### config.mk
export PLATFORM = asap7
export DESIGN_NAME = serial_reader
export DESIGN_NICKNAME = d
export VERILOG_FILES = /design/src/rtl/serial_reader_pkg.sv /design/src/rtl/bit_counter.sv /design/src/rtl/serial_reader.sv
export SDC_FILE = /design/constraint.sdc
export NUM_CORES = 1
export LEC_CHECK = 0
export BUFFER_PORTS_ARGS = -buffer_cell BUFx2_ASAP7_75t_R
export CORE_MARGIN = 1
export CORE_UTILIZATION = 41
export CORNER = TC
export CTS_CLUSTER_SIZE = 8
export DETAILED_ROUTE_END_ITERATION = 10
export HOLD_SLACK_MARGIN = 3.0
export SYNTH_ARGS = -nofsm -noshare
export SYNTH_HDL_FRONTEND = slang
export SYNTH_SLANG_ARGS = --single-unit
### constraint.sdc
# times in ps, capacitances in fF
create_clock -name clk -period 270 [get_ports clk]
set_input_delay 40.5 -clock clk [delete_from_list [all_inputs] [get_ports clk]]
set_output_delay 40.5 -clock clk [all_outputs]
set_load 1 [all_outputs]
### src/rtl/serial_reader_pkg.sv
// Shared definitions for the serial_reader block.
// Holds the FSM state encoding, the default word width and a helper that
// sizes the bit counter for a given word width.
package serial_reader_pkg;

  localparam int unsigned DEFAULT_WIDTH = 8;

  typedef enum logic {
    IDLE  = 1'b0,
    SHIFT = 1'b1
  } state_t;

  // Counter width: clog2(width) bits, never fewer than one.
  function automatic int unsigned cnt_width(input int unsigned width);
    return (width > 1) ? $clog2(width) : 1;
  endfunction

endpackage

### src/rtl/bit_counter.sv
// Bit counter used by serial_reader to track how many bits of the current
// word have been transferred.
// Ports:
//   clk    - rising-edge clock
//   reset  - synchronous active-high reset (count -> 0)
//   clear  - synchronous clear (count -> 0), takes priority over inc
//   inc    - increment enable
//   count  - current count
module bit_counter #(
  parameter int unsigned W = 1
) (
  input  logic         clk,
  input  logic         reset,
  input  logic         clear,
  input  logic         inc,
  output logic [W-1:0] count
);

  // Counter register; clear wins over increment.
  always_ff @(posedge clk) begin
    if (reset) begin
      count <= '0;
    end else if (clear) begin
      count <= '0;
    end else if (inc) begin
      count <= count + W'(1);
    end
  end

endmodule

### src/rtl/serial_reader.sv
// Parallel-to-serial reader: captures a WIDTH-bit word on load and shifts it
// out LSB first over a valid/ready handshake, pulsing done for one cycle
// after the last bit is accepted.
// Ports:
//   clk        - rising-edge clock
//   reset      - synchronous active-high reset
//   load       - capture data_in (honoured only in IDLE)
//   data_in    - parallel word to serialize
//   out_ready  - consumer accepts serial_out this cycle
//   serial_out - current bit (0 when out_valid is low)
//   out_valid  - serial_out holds a valid bit
//   busy       - a word is being shifted out
//   done       - one-cycle pulse after the last transfer
module serial_reader
  import serial_reader_pkg::*;
#(
  parameter int unsigned WIDTH = DEFAULT_WIDTH
) (
  input  logic             clk,
  input  logic             reset,
  input  logic             load,
  input  logic [WIDTH-1:0] data_in,
  input  logic             out_ready,
  output logic             serial_out,
  output logic             out_valid,
  output logic             busy,
  output logic             done
);

  localparam int unsigned CW = cnt_width(WIDTH);

  state_t           state;
  state_t           state_next;
  logic [WIDTH-1:0] sreg;
  logic [WIDTH-1:0] sreg_next;
  logic             done_next;
  logic             cnt_clear;
  logic             cnt_inc;
  logic [CW-1:0]    cnt;
  logic             last_bit;

  bit_counter #(
    .W (CW)
  ) u_bit_counter (
    .clk   (clk),
    .reset (reset),
    .clear (cnt_clear),
    .inc   (cnt_inc),
    .count (cnt)
  );

  assign last_bit = (cnt == CW'(WIDTH - 1));

  // State, shift register and done pulse registers.
  always_ff @(posedge clk) begin
    if (reset) begin
      state <= IDLE;
      sreg  <= '0;
      done  <= 1'b0;
    end else begin
      state <= state_next;
      sreg  <= sreg_next;
      done  <= done_next;
    end
  end

  // Next-state and datapath control.
  always_comb begin
    state_next = state;
    sreg_next  = sreg;
    done_next  = 1'b0;
    cnt_clear  = 1'b0;
    cnt_inc    = 1'b0;
    case (state)
      IDLE: begin
        if (load) begin
          sreg_next  = data_in;
          cnt_clear  = 1'b1;
          state_next = SHIFT;
        end
      end
      SHIFT: begin
        // load is ignored here; only a handshake moves the word along.
        if (out_ready) begin
          sreg_next = sreg >> 1;
          if (last_bit) begin
            // Clear rather than increment so the count never reaches WIDTH.
            cnt_clear  = 1'b1;
            done_next  = 1'b1;
            state_next = IDLE;
          end else begin
            cnt_inc = 1'b1;
          end
        end
      end
      default: state_next = IDLE;
    endcase
  end

  // Outputs decoded from registered state only.
  assign out_valid  = (state == SHIFT);
  assign busy       = (state == SHIFT);
  assign serial_out = (state == SHIFT) ? sreg[0] : 1'b0;

endmodule

# After elaboration in Yosys (flattened, before gate mapping)
# Index checks and enable logic that the tools add are counted.
[totals]
wordCells = 25
in_bits = 12
output_inout_bits = 4
register_bits = 13
[op_classes]
bitwise = 1
n_reduce_logical = 3
eq_ne = 3
muxes = 13
n_addsub = 1
[op_table]
columns = ["op", "n"]
rows = [
  ["$mux 8", 2],
  ["$pmux 8 s2", 1],
  ["$mux 1", 8],
  ["$ne 2x2->1 const B", 2],
  ["$pmux 1 s2", 2],
  ["$reduce_or 2->1", 2],
  ["$add 3x1->3 const B", 1],
  ["$eq 3x3->1 const B", 1],
  ["$reduce_and 2->1", 1],
  ["$not 1->1", 1],
]

# Depth between registers and ports, before layout
# Gate-level depths: netlist (run 1).
[logic_depth]
depth_word = 5
depth_mapped = 6
ltp_nobuf = 4

# By module
# Synthesis (run 1) repeated with hierarchy kept, for this count alone.
[unflattened]
hier_cells = 78
area_unflattened_um2 = 10.775
[modules_own_cells]
columns = ["mod", "instances", "cells_each", "area_each_um2", "seq_area_each_um2"]
rows = [
  ["serial_reader", 1, 61, 8.602, 2.916],
  ["bit_counter", 1, 17, 2.172, 0.875],
]

# Least setup slack after synthesis (run 1)
# Ideal clock, no wire load.
[synth_path]
kind = "register to register"
startpoint = "register state, in the netlist busy"
endpoint = "register sreg[0]"
path_buffers = 3
arrival_ps = 192.1
required_ps = 249.8
synth_period_minus_slack_ps = 212.2
setup_time_ps = 20.2
stages_incl_launch_ff = 7
setup_slack_ps = 57.8
path_cell_list = "DFFHQNx1 BUFx6f AO21x1 BUFx3 BUFx3 NAND2x1 OA211x2"
[synth_via]
elab_chain_cells = 3
elab_cells_between_ends = 5
classes_between = "eq/ne (2); mux (1); bitwise (1); reduce/logical (1)"
[synth_rtl]
columns = ["item", "line", "text"]
rows = [
  ["from (decl)", "serial_reader.sv:32", "state_t state;"],
  ["from (signal assigned)", "serial_reader.sv:61", "state <= state_next;"],
  ["$not 1->1", "n/a", ""],
  ["$ne 2x2->1 (no source line)", "n/a", ""],
  ["$reduce_and 2->1 (no source line)", "n/a", ""],
  ["to (signal assigned)", "serial_reader.sv:62", "sreg <= sreg_next;"],
  ["to (decl)", "serial_reader.sv:34", "logic [WIDTH-1:0] sreg;"],
]
# Several ways; a longest one is shown, not always the timed one.
# A chain may end at the register's enable or synchronous reset.

# Final worst setup path (run 1)
[layout_path]
startpoint = "register state, in the netlist busy"
endpoint = "output port serial_out"
[layout_via]
elab_chain_cells = 1
[layout_rtl]
columns = ["item", "line", "text"]
rows = [
  ["$mux 1", "serial_reader.sv:103", "assign serial_out = (state == SHIFT) ? sreg[0] : 1'b0;"],
  ["to (decl)", "serial_reader.sv:24", "output logic serial_out,"],
]
# Every way passes these cells.

==> results.cfg, run 1 <==
[yosys]
synth_comb_area_leader = compound AO/OA/AOI/OAI gates
yosysTopAreaCellShare = 0.432
async_flop_share = 0
synth_simple_gate_area_frac = 0.229
synth_flop_cell = DFFHQNx1
synth_largest_area_cell = DFFHQNx1
syn-num-nets = 80
synthXorXnorAreaFrac = 0.0183
yosys_warnings = 1
synth_area_sq_um = 8.78
synth_seq_cells = 13
yosys-top-cells-area = DFFHQNx1, OA211x2, NOR2x1
synth_compound_area_frac = 0.238
yosysMostFrequentCell = DFFHQNx1
synth_commonest_cells = DFFHQNx1, NOR2x1, AO21x1, OA211x2, NAND2x1
avgSynthCellArea_sq_um = 0.129
synthAdderAreaFrac = 0
syn_inst = 68
yosysSeqAreaShare = 0.432
ys_types = 16

[clocking]
cts_setup_buffers = 0
cts_resized = 0
cts_sinks = 13
cts.path.max_buffers = 2
clock_latency_ps = 41
cts_hold_buf = 0
cts.clk_slew.worst_paths_ps = 24
numCtsBuffers = 3
cts_root_buffer = BUFx2
cts-htree-levels = 1
cts_tree = done

[critical_path]
rr_worst_depth = 4
crit_path_end_kind = output port
startpoint = busy
rrSetupSlack_ps = 32
worst_ep_arrival_time_ps = 198
cp-endpoint = serial_out
worst-setup-path-type = flop to output port
r2r-end = sreg[7]
start_kind = flop
required_ps = 230
r2r_start = busy
cp_max_fo = 9

[finish]
stdcell_count = 116
syn_to_final_growth_pct = 23.1
drive_above_1_share = 0.405
nets = 97
antenna_cells = 0

[floorplanning]
start_util = 0.443
row_count = 16
coreArea_sq_um = 19.8
dieArea_sq_um = 43.9
die_w_um = 6.63
die_y_um = 6.63
ios = 16

[sta]
setup_viol = 0
rsz0062_at_grt = no
holdWs_ps = 9.00
tightest_slew_ps = 117
min_period_ps = 239
slew_viol_final = 0
clock-skew-final_ps = 2.51
slew_headroom = 0.636
timing.final.hold_violations = 0
post-route-period-util = 0.885
finalSetupTns_ps = 0
max_freq_mhz = 4190
setup_slack_ps = 31.1

[job]
drv_cap = 0

[global_route]
overflow = 0
grt_busiest_layer = M2
grt_pass1_vias = 584
grt_max_degree = 16
use_m2 = 0.0950
track_usage = 0.0428
grt_use_m4 = 0.0284
grt_pass1_wl_um = 227
grtUsagem3 = 0.0651

[routing]
wl_um = 134
via_per_inst = 5.09
vias = 591
wire_per_inst_um = 1.16
ant_nets = 0
first_iter_violations = 35
drtPass1Iterations = 2
drc = 0

[placement]
preCtsSetupSlack_ps = 32.2
gp_congestion = 0.473
port_buffers = 15
place_inst = 112
hpwl_um = 101

[power_and_ir_drop]
ir_drop_v = 0.00278
power_leakage_nw = 8.33
powerDensity_mw_per_mm2 = 11100

[status]
status = completed

[hold_path]
hp-class = primary input to flop
[kinds of logic (layout without fill, tap and decap cells)]
logic type                after synthesis  in the layout
AOI/OAI and AO/OA                      20             20
DFF                                    13             13
buffers and inverters                  11             27
and+or+nand+nor                        23             23
xor gates and xnor gates                1              1
[critical path: stages, from the launching register on]
cell	delay [ps]
DFFHQNx1	80
BUFx3	40
NOR2x1	15
BUFx2	21
[where the power goes]
group / internal [W] / switching (W) / total [W]
Sequential: 0.0000614 / 0.00000348 / 0.0000649
Combinational: 0.0000117 / 0.00000937 / 0.0000211
Clock: 0.0000150 / 0.0000184 / 0.0000334
Total: 0.0000882 / 0.0000313 / 0.000119
[placed cells by master, fill, tap and decap left out]
cell type,n
BUFx3,2
OR3x1,2
OA21x2,1
BUFx2,19
NOR2x1,9
XOR2x2,1
OAI21x1,2
OA211x2,8
AO32x1,1
AND3x1,2
AND2x2,3
DFFHQNx1,13
AO21x1,8
INVx1,6
NAND2x1,7
[worst min path at each step]
stage | endpoint | cells after the start | slack [ps] | start
after floorplan | done | 1 | 38 | reset
after global placement | done | 2 | 57 | reset
after detailed placement | done | 2 | 57 | reset
after CTS | done | 2 | 8 | reset
after global routing | done | 2 | 8 | reset
final | done | 2 | 9 | reset
[layout make-up]
| type | count | area [sq um] |
|---|---|---|
| clock buffers | 4 | 0.292 |
| fillers | 129 | 9.03 |
| inverters | 6 | 0.262 |
| multi-input cells | 44 | 4.26 |
| flip-flops and latches | 13 | 3.79 |
| well taps | 32 | 0.933 |
| repair buffers | 17 | 1.27 |
[through the flow]
stage / total power (W) / utilization / cell area [sq um]
2_1_floorplan: 0.0000845 / - / 8.78
3_3_place_gp: 0.0000883 / 0.530 / 10.5
3_5_place_dp: 0.0000883 / 0.530 / 10.5
4_1_cts: 0.000120 / 0.545 / 10.8
5_1_grt: 0.000123 / 0.545 / 10.8
6_report: 0.000119 / 0.545 / 10.8
[sequential cells by signal (all words and copies together), names as in the netlist]
| register | count |
|---|---|
| sreg | 8 |
| u_bit_counter.count | 3 |
| busy | 1 |
| done | 1 |
[per-layer routing]
metal | part of all wire | wire (um)
M2 | 0.43 | 57
M3 | 0.40 | 54
M4 | 0.11 | 15
M5 | 0.052 | 7
M6 | 0 | 0
M7 | 0 | 0
Note: power is estimated with default switching activity, not from simulation.
==> inputs of run 2 (changes only) <==
--- a/config.mk
+++ b/config.mk
@@ -5,9 +5,10 @@
 export SDC_FILE = /design/constraint.sdc
 export NUM_CORES = 1
 export LEC_CHECK = 0
+export ABC_AREA = 1
 export BUFFER_PORTS_ARGS = -buffer_cell BUFx2_ASAP7_75t_R
 export CORE_MARGIN = 1
-export CORE_UTILIZATION = 41
+export CORE_UTILIZATION = 40
 export CORNER = TC
 export CTS_CLUSTER_SIZE = 8
 export DETAILED_ROUTE_END_ITERATION = 10
==> run 2 against run 1 <==
First-iteration DRC count is 66% lower. Combinational power increased by 59%. Via count increased by 19%. Design area increased by 26%. Worst setup slack got worse by 19 ps. Non-clock buffer count down 1. Largest cell class unchanged.
==> results.cfg, run 2 <==
[sta]
slew_viol_final = 0
tightest_slew_ps = 64.0
timing.final.hold_violations = 0
slew_headroom = 0.800
setup_viol = 0
post-route-period-util = 0.956
max_freq_mhz = 3870
min_period_ps = 258
rsz0062_at_grt = no
finalSetupTns_ps = 0
clock-skew-final_ps = 2.31

[status]
status = completed

[clocking]
numCtsBuffers = 3
cts_root_buffer = BUFx2
clock_latency_ps = 41
cts_setup_buffers = 0
cts_sinks = 13
cts.clk_slew.worst_paths_ps = 24
cts_tree = done
cts-htree-levels = 1
cts.path.max_buffers = 2

[hold_path]
hp-class = primary input to flop
holdPathEnd = sreg[7]
hp-start = reset
hold_depth = 2

[placement]
port_buffers = 15
place_inst = 141
gp_congestion = 0.470
hpwl_um = 130

[floorplanning]
dieArea_sq_um = 54.1
ios = 16
row_count = 19
start_util = 0.422
die_w_um = 7.35
die_y_um = 7.35
coreArea_sq_um = 27.1

[critical_path]
worst_ep_arrival_time_ps = 218
r2r_start = busy
required_ps = 230
r2r-end = sreg[0]
crit_path_end_kind = output port
rr_worst_depth = 5
worst-setup-path-type = flop to output port
cp_max_fo = 16
rrSetupSlack_ps = 58
start_kind = flop

[global_route]
grt_pass1_vias = 759
overflow = 0
grt_max_degree = 17
grt_pass1_wl_um = 299
track_usage = 0.0457

[yosys]
yosysMostFrequentCell = OAI21x1
avgSynthCellArea_sq_um = 0.127
syn-num-nets = 102
yosys-top-cells-area = DFFHQNx1, OAI21x1, NOR2x1
syn_inst = 90
synth_commonest_cells = OAI21x1, DFFHQNx1, INVx1, NOR2x1, NAND2x1
synth_flop_cell = DFFHQNx1
synth_largest_area_cell = DFFHQNx1
yosysTopAreaCellShare = 0.331
synth_area_sq_um = 11.5
ys_types = 19
yosys_warnings = 1
async_flop_share = 0
synth_seq_cells = 13
yosysSeqAreaShare = 0.331

[routing]
ant_nets = 0
via_per_inst = 4.83
vias = 701
wire_per_inst_um = 1.13
wl_um = 164
drtPass1Iterations = 2
first_iter_violations = 12
drc = 0

[finish]
syn_to_final_growth_pct = 18.7
largest_reg_flops = 8
regMostFlops = sreg
drive_above_1_share = 0.355
layout_common_cells = BUFx2, OAI21x1, INVx1
stdcell_count = 145
biggestRegsByFlops = sreg (8), u_bit_counter.count (3)
final_common_cell = BUFx2
nets = 120
antenna_cells = 0

[job]
drv_cap = 0

[power_and_ir_drop]
powerDensity_mw_per_mm2 = 9740
power_leakage_nw = 9.91
ir_drop_v = 0.00351
[run 2: cell count changes after synthesis, moves of 3 or more]
cell	previous run	this run
NOR2x2	0	7
OAI21x1	2	16
OA211x2	8	0
NAND2x1	7	11
AO21x1	8	0
INVx1	6	13
NOR2x1	9	12
[run 2: what timing repair did]
action                                  4_1_cts  5_1_grt
hold buffers                                  0        0
resized for setup                             0        1
endpoints found under the setup margin        0        1
[run 2: cell families (layout without fill, tap and decap cells)]
| family | Yosys count | in the layout | synth area share |
|---|---|---|---|
| AOI/OAI and AO/OA | 20 | 20 | 0.200 |
| and+or+nand+nor | 39 | 39 | 0.363 |
| DFF | 13 | 13 | 0.331 |
| buffers and inverters | 18 | 35 | 0.107 |
[run 2: area by class of cell]
class	count	area [sq um]
fillers	160	13.5
multi-input cells	59	6.44
flip-flops and latches	13	3.81
repair buffers	16	1.18
well taps	38	1.11
inverters	15	0.773
clock buffers	4	0.292
[run 2: worst max path at each step]
stage / startpoint / to / slack, ps / cells after the start
finish: busy / serial_out / 12 / 3
CTS: busy / serial_out / 0.9 / 3
detailed placement: busy / serial_out / 52 / 3
global placement: busy / serial_out / 52 / 3
floorplan: busy / sreg[0] / 73 / 6
global route: busy / serial_out / 4 / 3
[run 2: worst max-delay path: stages (launching register included)]
cell,delay [ps]
DFFHQNx2,79
BUFx3,49
NOR2x1,21
BUFx2,23
[run 2: routing by layer]
metal,part of all wire,up-vias,global-route usage,wire [um]
M1,-,310,-,-
M2,0.45,360,0.103,74
M3,0.41,22,0.0765,68
M4,0.091,9,0.0266,15
M5,0.030,0,0.0206,5
M6,0,0,0,0
M7,0,-,0,0
[run 2: power breakdown]
part,leakage (nW),switching (W),internal [W],total [W]
sequential,2.97,0.00000341,0.0000615,0.0000650
clock,0.273,0.0000189,0.0000151,0.0000339
combinational,6.66,0.0000208,0.0000128,0.0000336
[run 2: through the flow]
stage	instance area (sq um)	total power, W	util	setup WS [ps]	hold WS, ps
3_3_place_gp	13.3	0.000101	0.490	52.0	55.2
5_1_grt	13.6	0.000138	0.501	4.44	4.20
2_1_floorplan	11.5	0.0000965	-	72.8	35.2
6_report	13.6	0.000132	0.501	11.8	6.72
3_5_place_dp	13.3	0.000101	0.490	51.7	55.4
4_1_cts	13.6	0.000134	0.501	0.947	5.86
==> inputs of run 3 (changes only) <==
==> constraint.sdc (replaced) <==
# times in ps, capacitances in fF
create_clock -name clk -period 320 [get_ports clk]
set_input_delay 48 -clock clk [delete_from_list [all_inputs] [get_ports clk]]
set_output_delay 48 -clock clk [all_outputs]
set_load 1 [all_outputs]
==> run 3 against run 2 <==
Combinational power fell by 15%. Die area did not move. Sequential cell count did not move. Cell count did not move. Highest routed layer unchanged. Sequential share of layout area fell by 0.077 points. Global-route usage fell by 0.21 points.
==> results.cfg, run 3 (same netlist as run 2, synthesis figures left out) <==
[floorplanning]
die_y_um = 7.35
ios = 16
die_w_um = 7.35
coreArea_sq_um = 27.1
row_count = 19
start_util = 0.422
dieArea_sq_um = 54.1

[critical_path]
required_ps = 272
crit_path_end_kind = output port
crit_slowest_cell = DFFHQNx1
critPathTopFamily = flip-flops
r2r_start = busy
worst-setup-path-type = flop to output port
start_kind = flop
path_buf_inv = 2
worst_ep_arrival_time_ps = 229
cp_max_fo = 16
rr_worst_depth = 5
max_stage_delay_ps = 85
cp_cell_sequence = BUFx3 > NOR2x1 > BUFx2
r2r-end = sreg[2]
rrSetupSlack_ps = 103

[sta]
rsz0062_at_grt = no
finalSetupTns_ps = 0
post-route-period-util = 0.864
tightest_slew_ps = 76.0
min_period_ps = 277
max_freq_mhz = 3620
setup_slack_ps = 43.4
slew_viol_final = 0
timing.final.hold_violations = 0
setup_viol = 0
clock-skew-final_ps = 2.70
holdWs_ps = 14.9
slew_headroom = 0.762

[placement]
preCtsSetupSlack_ps = 94.2
hpwl_um = 123
gp_congestion = 0.481
port_buffers = 15

[finish]
syn_to_final_growth_pct = 18.6
layout_common_cells = BUFx2, OAI21x1, INVx1, DFFHQNx1, NOR2x1
regMostFlops = sreg
nets = 120
postLayoutCoreUtil = 0.501
drive_above_1_share = 0.346
largest_reg_flops = 8
final_common_cell = BUFx2
biggestRegsByFlops = sreg (8), u_bit_counter.count (3)
antenna_cells = 0

[global_route]
grt_use_m4 = 0.0258
overflow = 0
grtUsagem3 = 0.0814
grt_busiest_layer = M2
track_usage = 0.0436
grt_pass1_wl_um = 288
use_m2 = 0.0837
grt_pass1_vias = 771
grt_max_degree = 17

[power_and_ir_drop]
powerDensity_mw_per_mm2 = 8200
ir_drop_v = 0.00263
p_total_w = 0.000111
power_leakage_nw = 9.85

[hold_path]
hp-class = primary input to flop
holdPathEnd = sreg[7]
hp-start = reset
hold_depth = 2

[clocking]
cts_resized = 0
cts.clk_slew.worst_paths_ps = 25
cts_hold_buf = 0
cts-htree-levels = 1
clock_latency_ps = 41
cts_setup_buffers = 0
cts_root_buffer = BUFx2
cts_sinks = 13
cts.path.max_buffers = 2
numCtsBuffers = 3
cts_tree = done

[routing]
first_iter_violations = 11
drc = 0
wl_um = 155
wl_m3_um = 68
wire_per_inst_um = 1.07
vias = 690
drtPass1Iterations = 3
via_per_inst = 4.76
m2Wirelength_um = 62
routed-wl-m4_um = 17
ant_nets = 0

[job]
drv_cap = 0

[status]
status = completed
## run 3: cell count changes in the layout (fill, tap and decap cells not counted)
cell      before  now
DFFHQNx1      12   13
DFFHQNx2       1    0
## run 3: layer usage
metal  part of all wire  up-vias
M1                    -      310
M2                 0.40      349
M3                 0.44       24
M4                 0.11        7
M5                0.039        0
M6                    0        0
M7                    0        -
## run 3: how the worst max path moves through the flow
stage,slack (ps),to,cells past startpoint,from
2_1_floorplan,123,sreg[0],6,busy
3_3_place_gp,95,serial_out,3,busy
3_5_place_dp,94,serial_out,3,busy
4_1_cts,45,serial_out,3,busy
5_1_grt,33,serial_out,3,busy
6_report,43,serial_out,3,busy
## run 3: per-stage QoR
stage	std cells	cell area, sq um
finish	145	13.6
detailed placement	141	13.3
floorplan	90	11.5
global route	145	13.6
CTS	145	13.6
global placement	141	13.3
## run 3: layout make-up
class                      count  area (sq um)
fill                         147          13.6
clock buffer                   4         0.292
inverter                      15         0.773
sequential                    13          3.79
timing repair buffer          16          1.18
tap                           38          1.11
multi-input combinational     59          6.44
## run 3: worst register-to-register path, stage by stage, from the launching register on
cell and delay, ps:
DFFHQNx1 83, BUFx3 52, NAND2x1 30, OAI21x1 15, NOR2x1 19, NOR2x2 13
## run 3: where the power goes
group          switching (W)  internal, W
clock              0.0000156    0.0000127
sequential        0.00000282    0.0000519
combinational      0.0000176    0.0000108
total              0.0000360    0.0000754
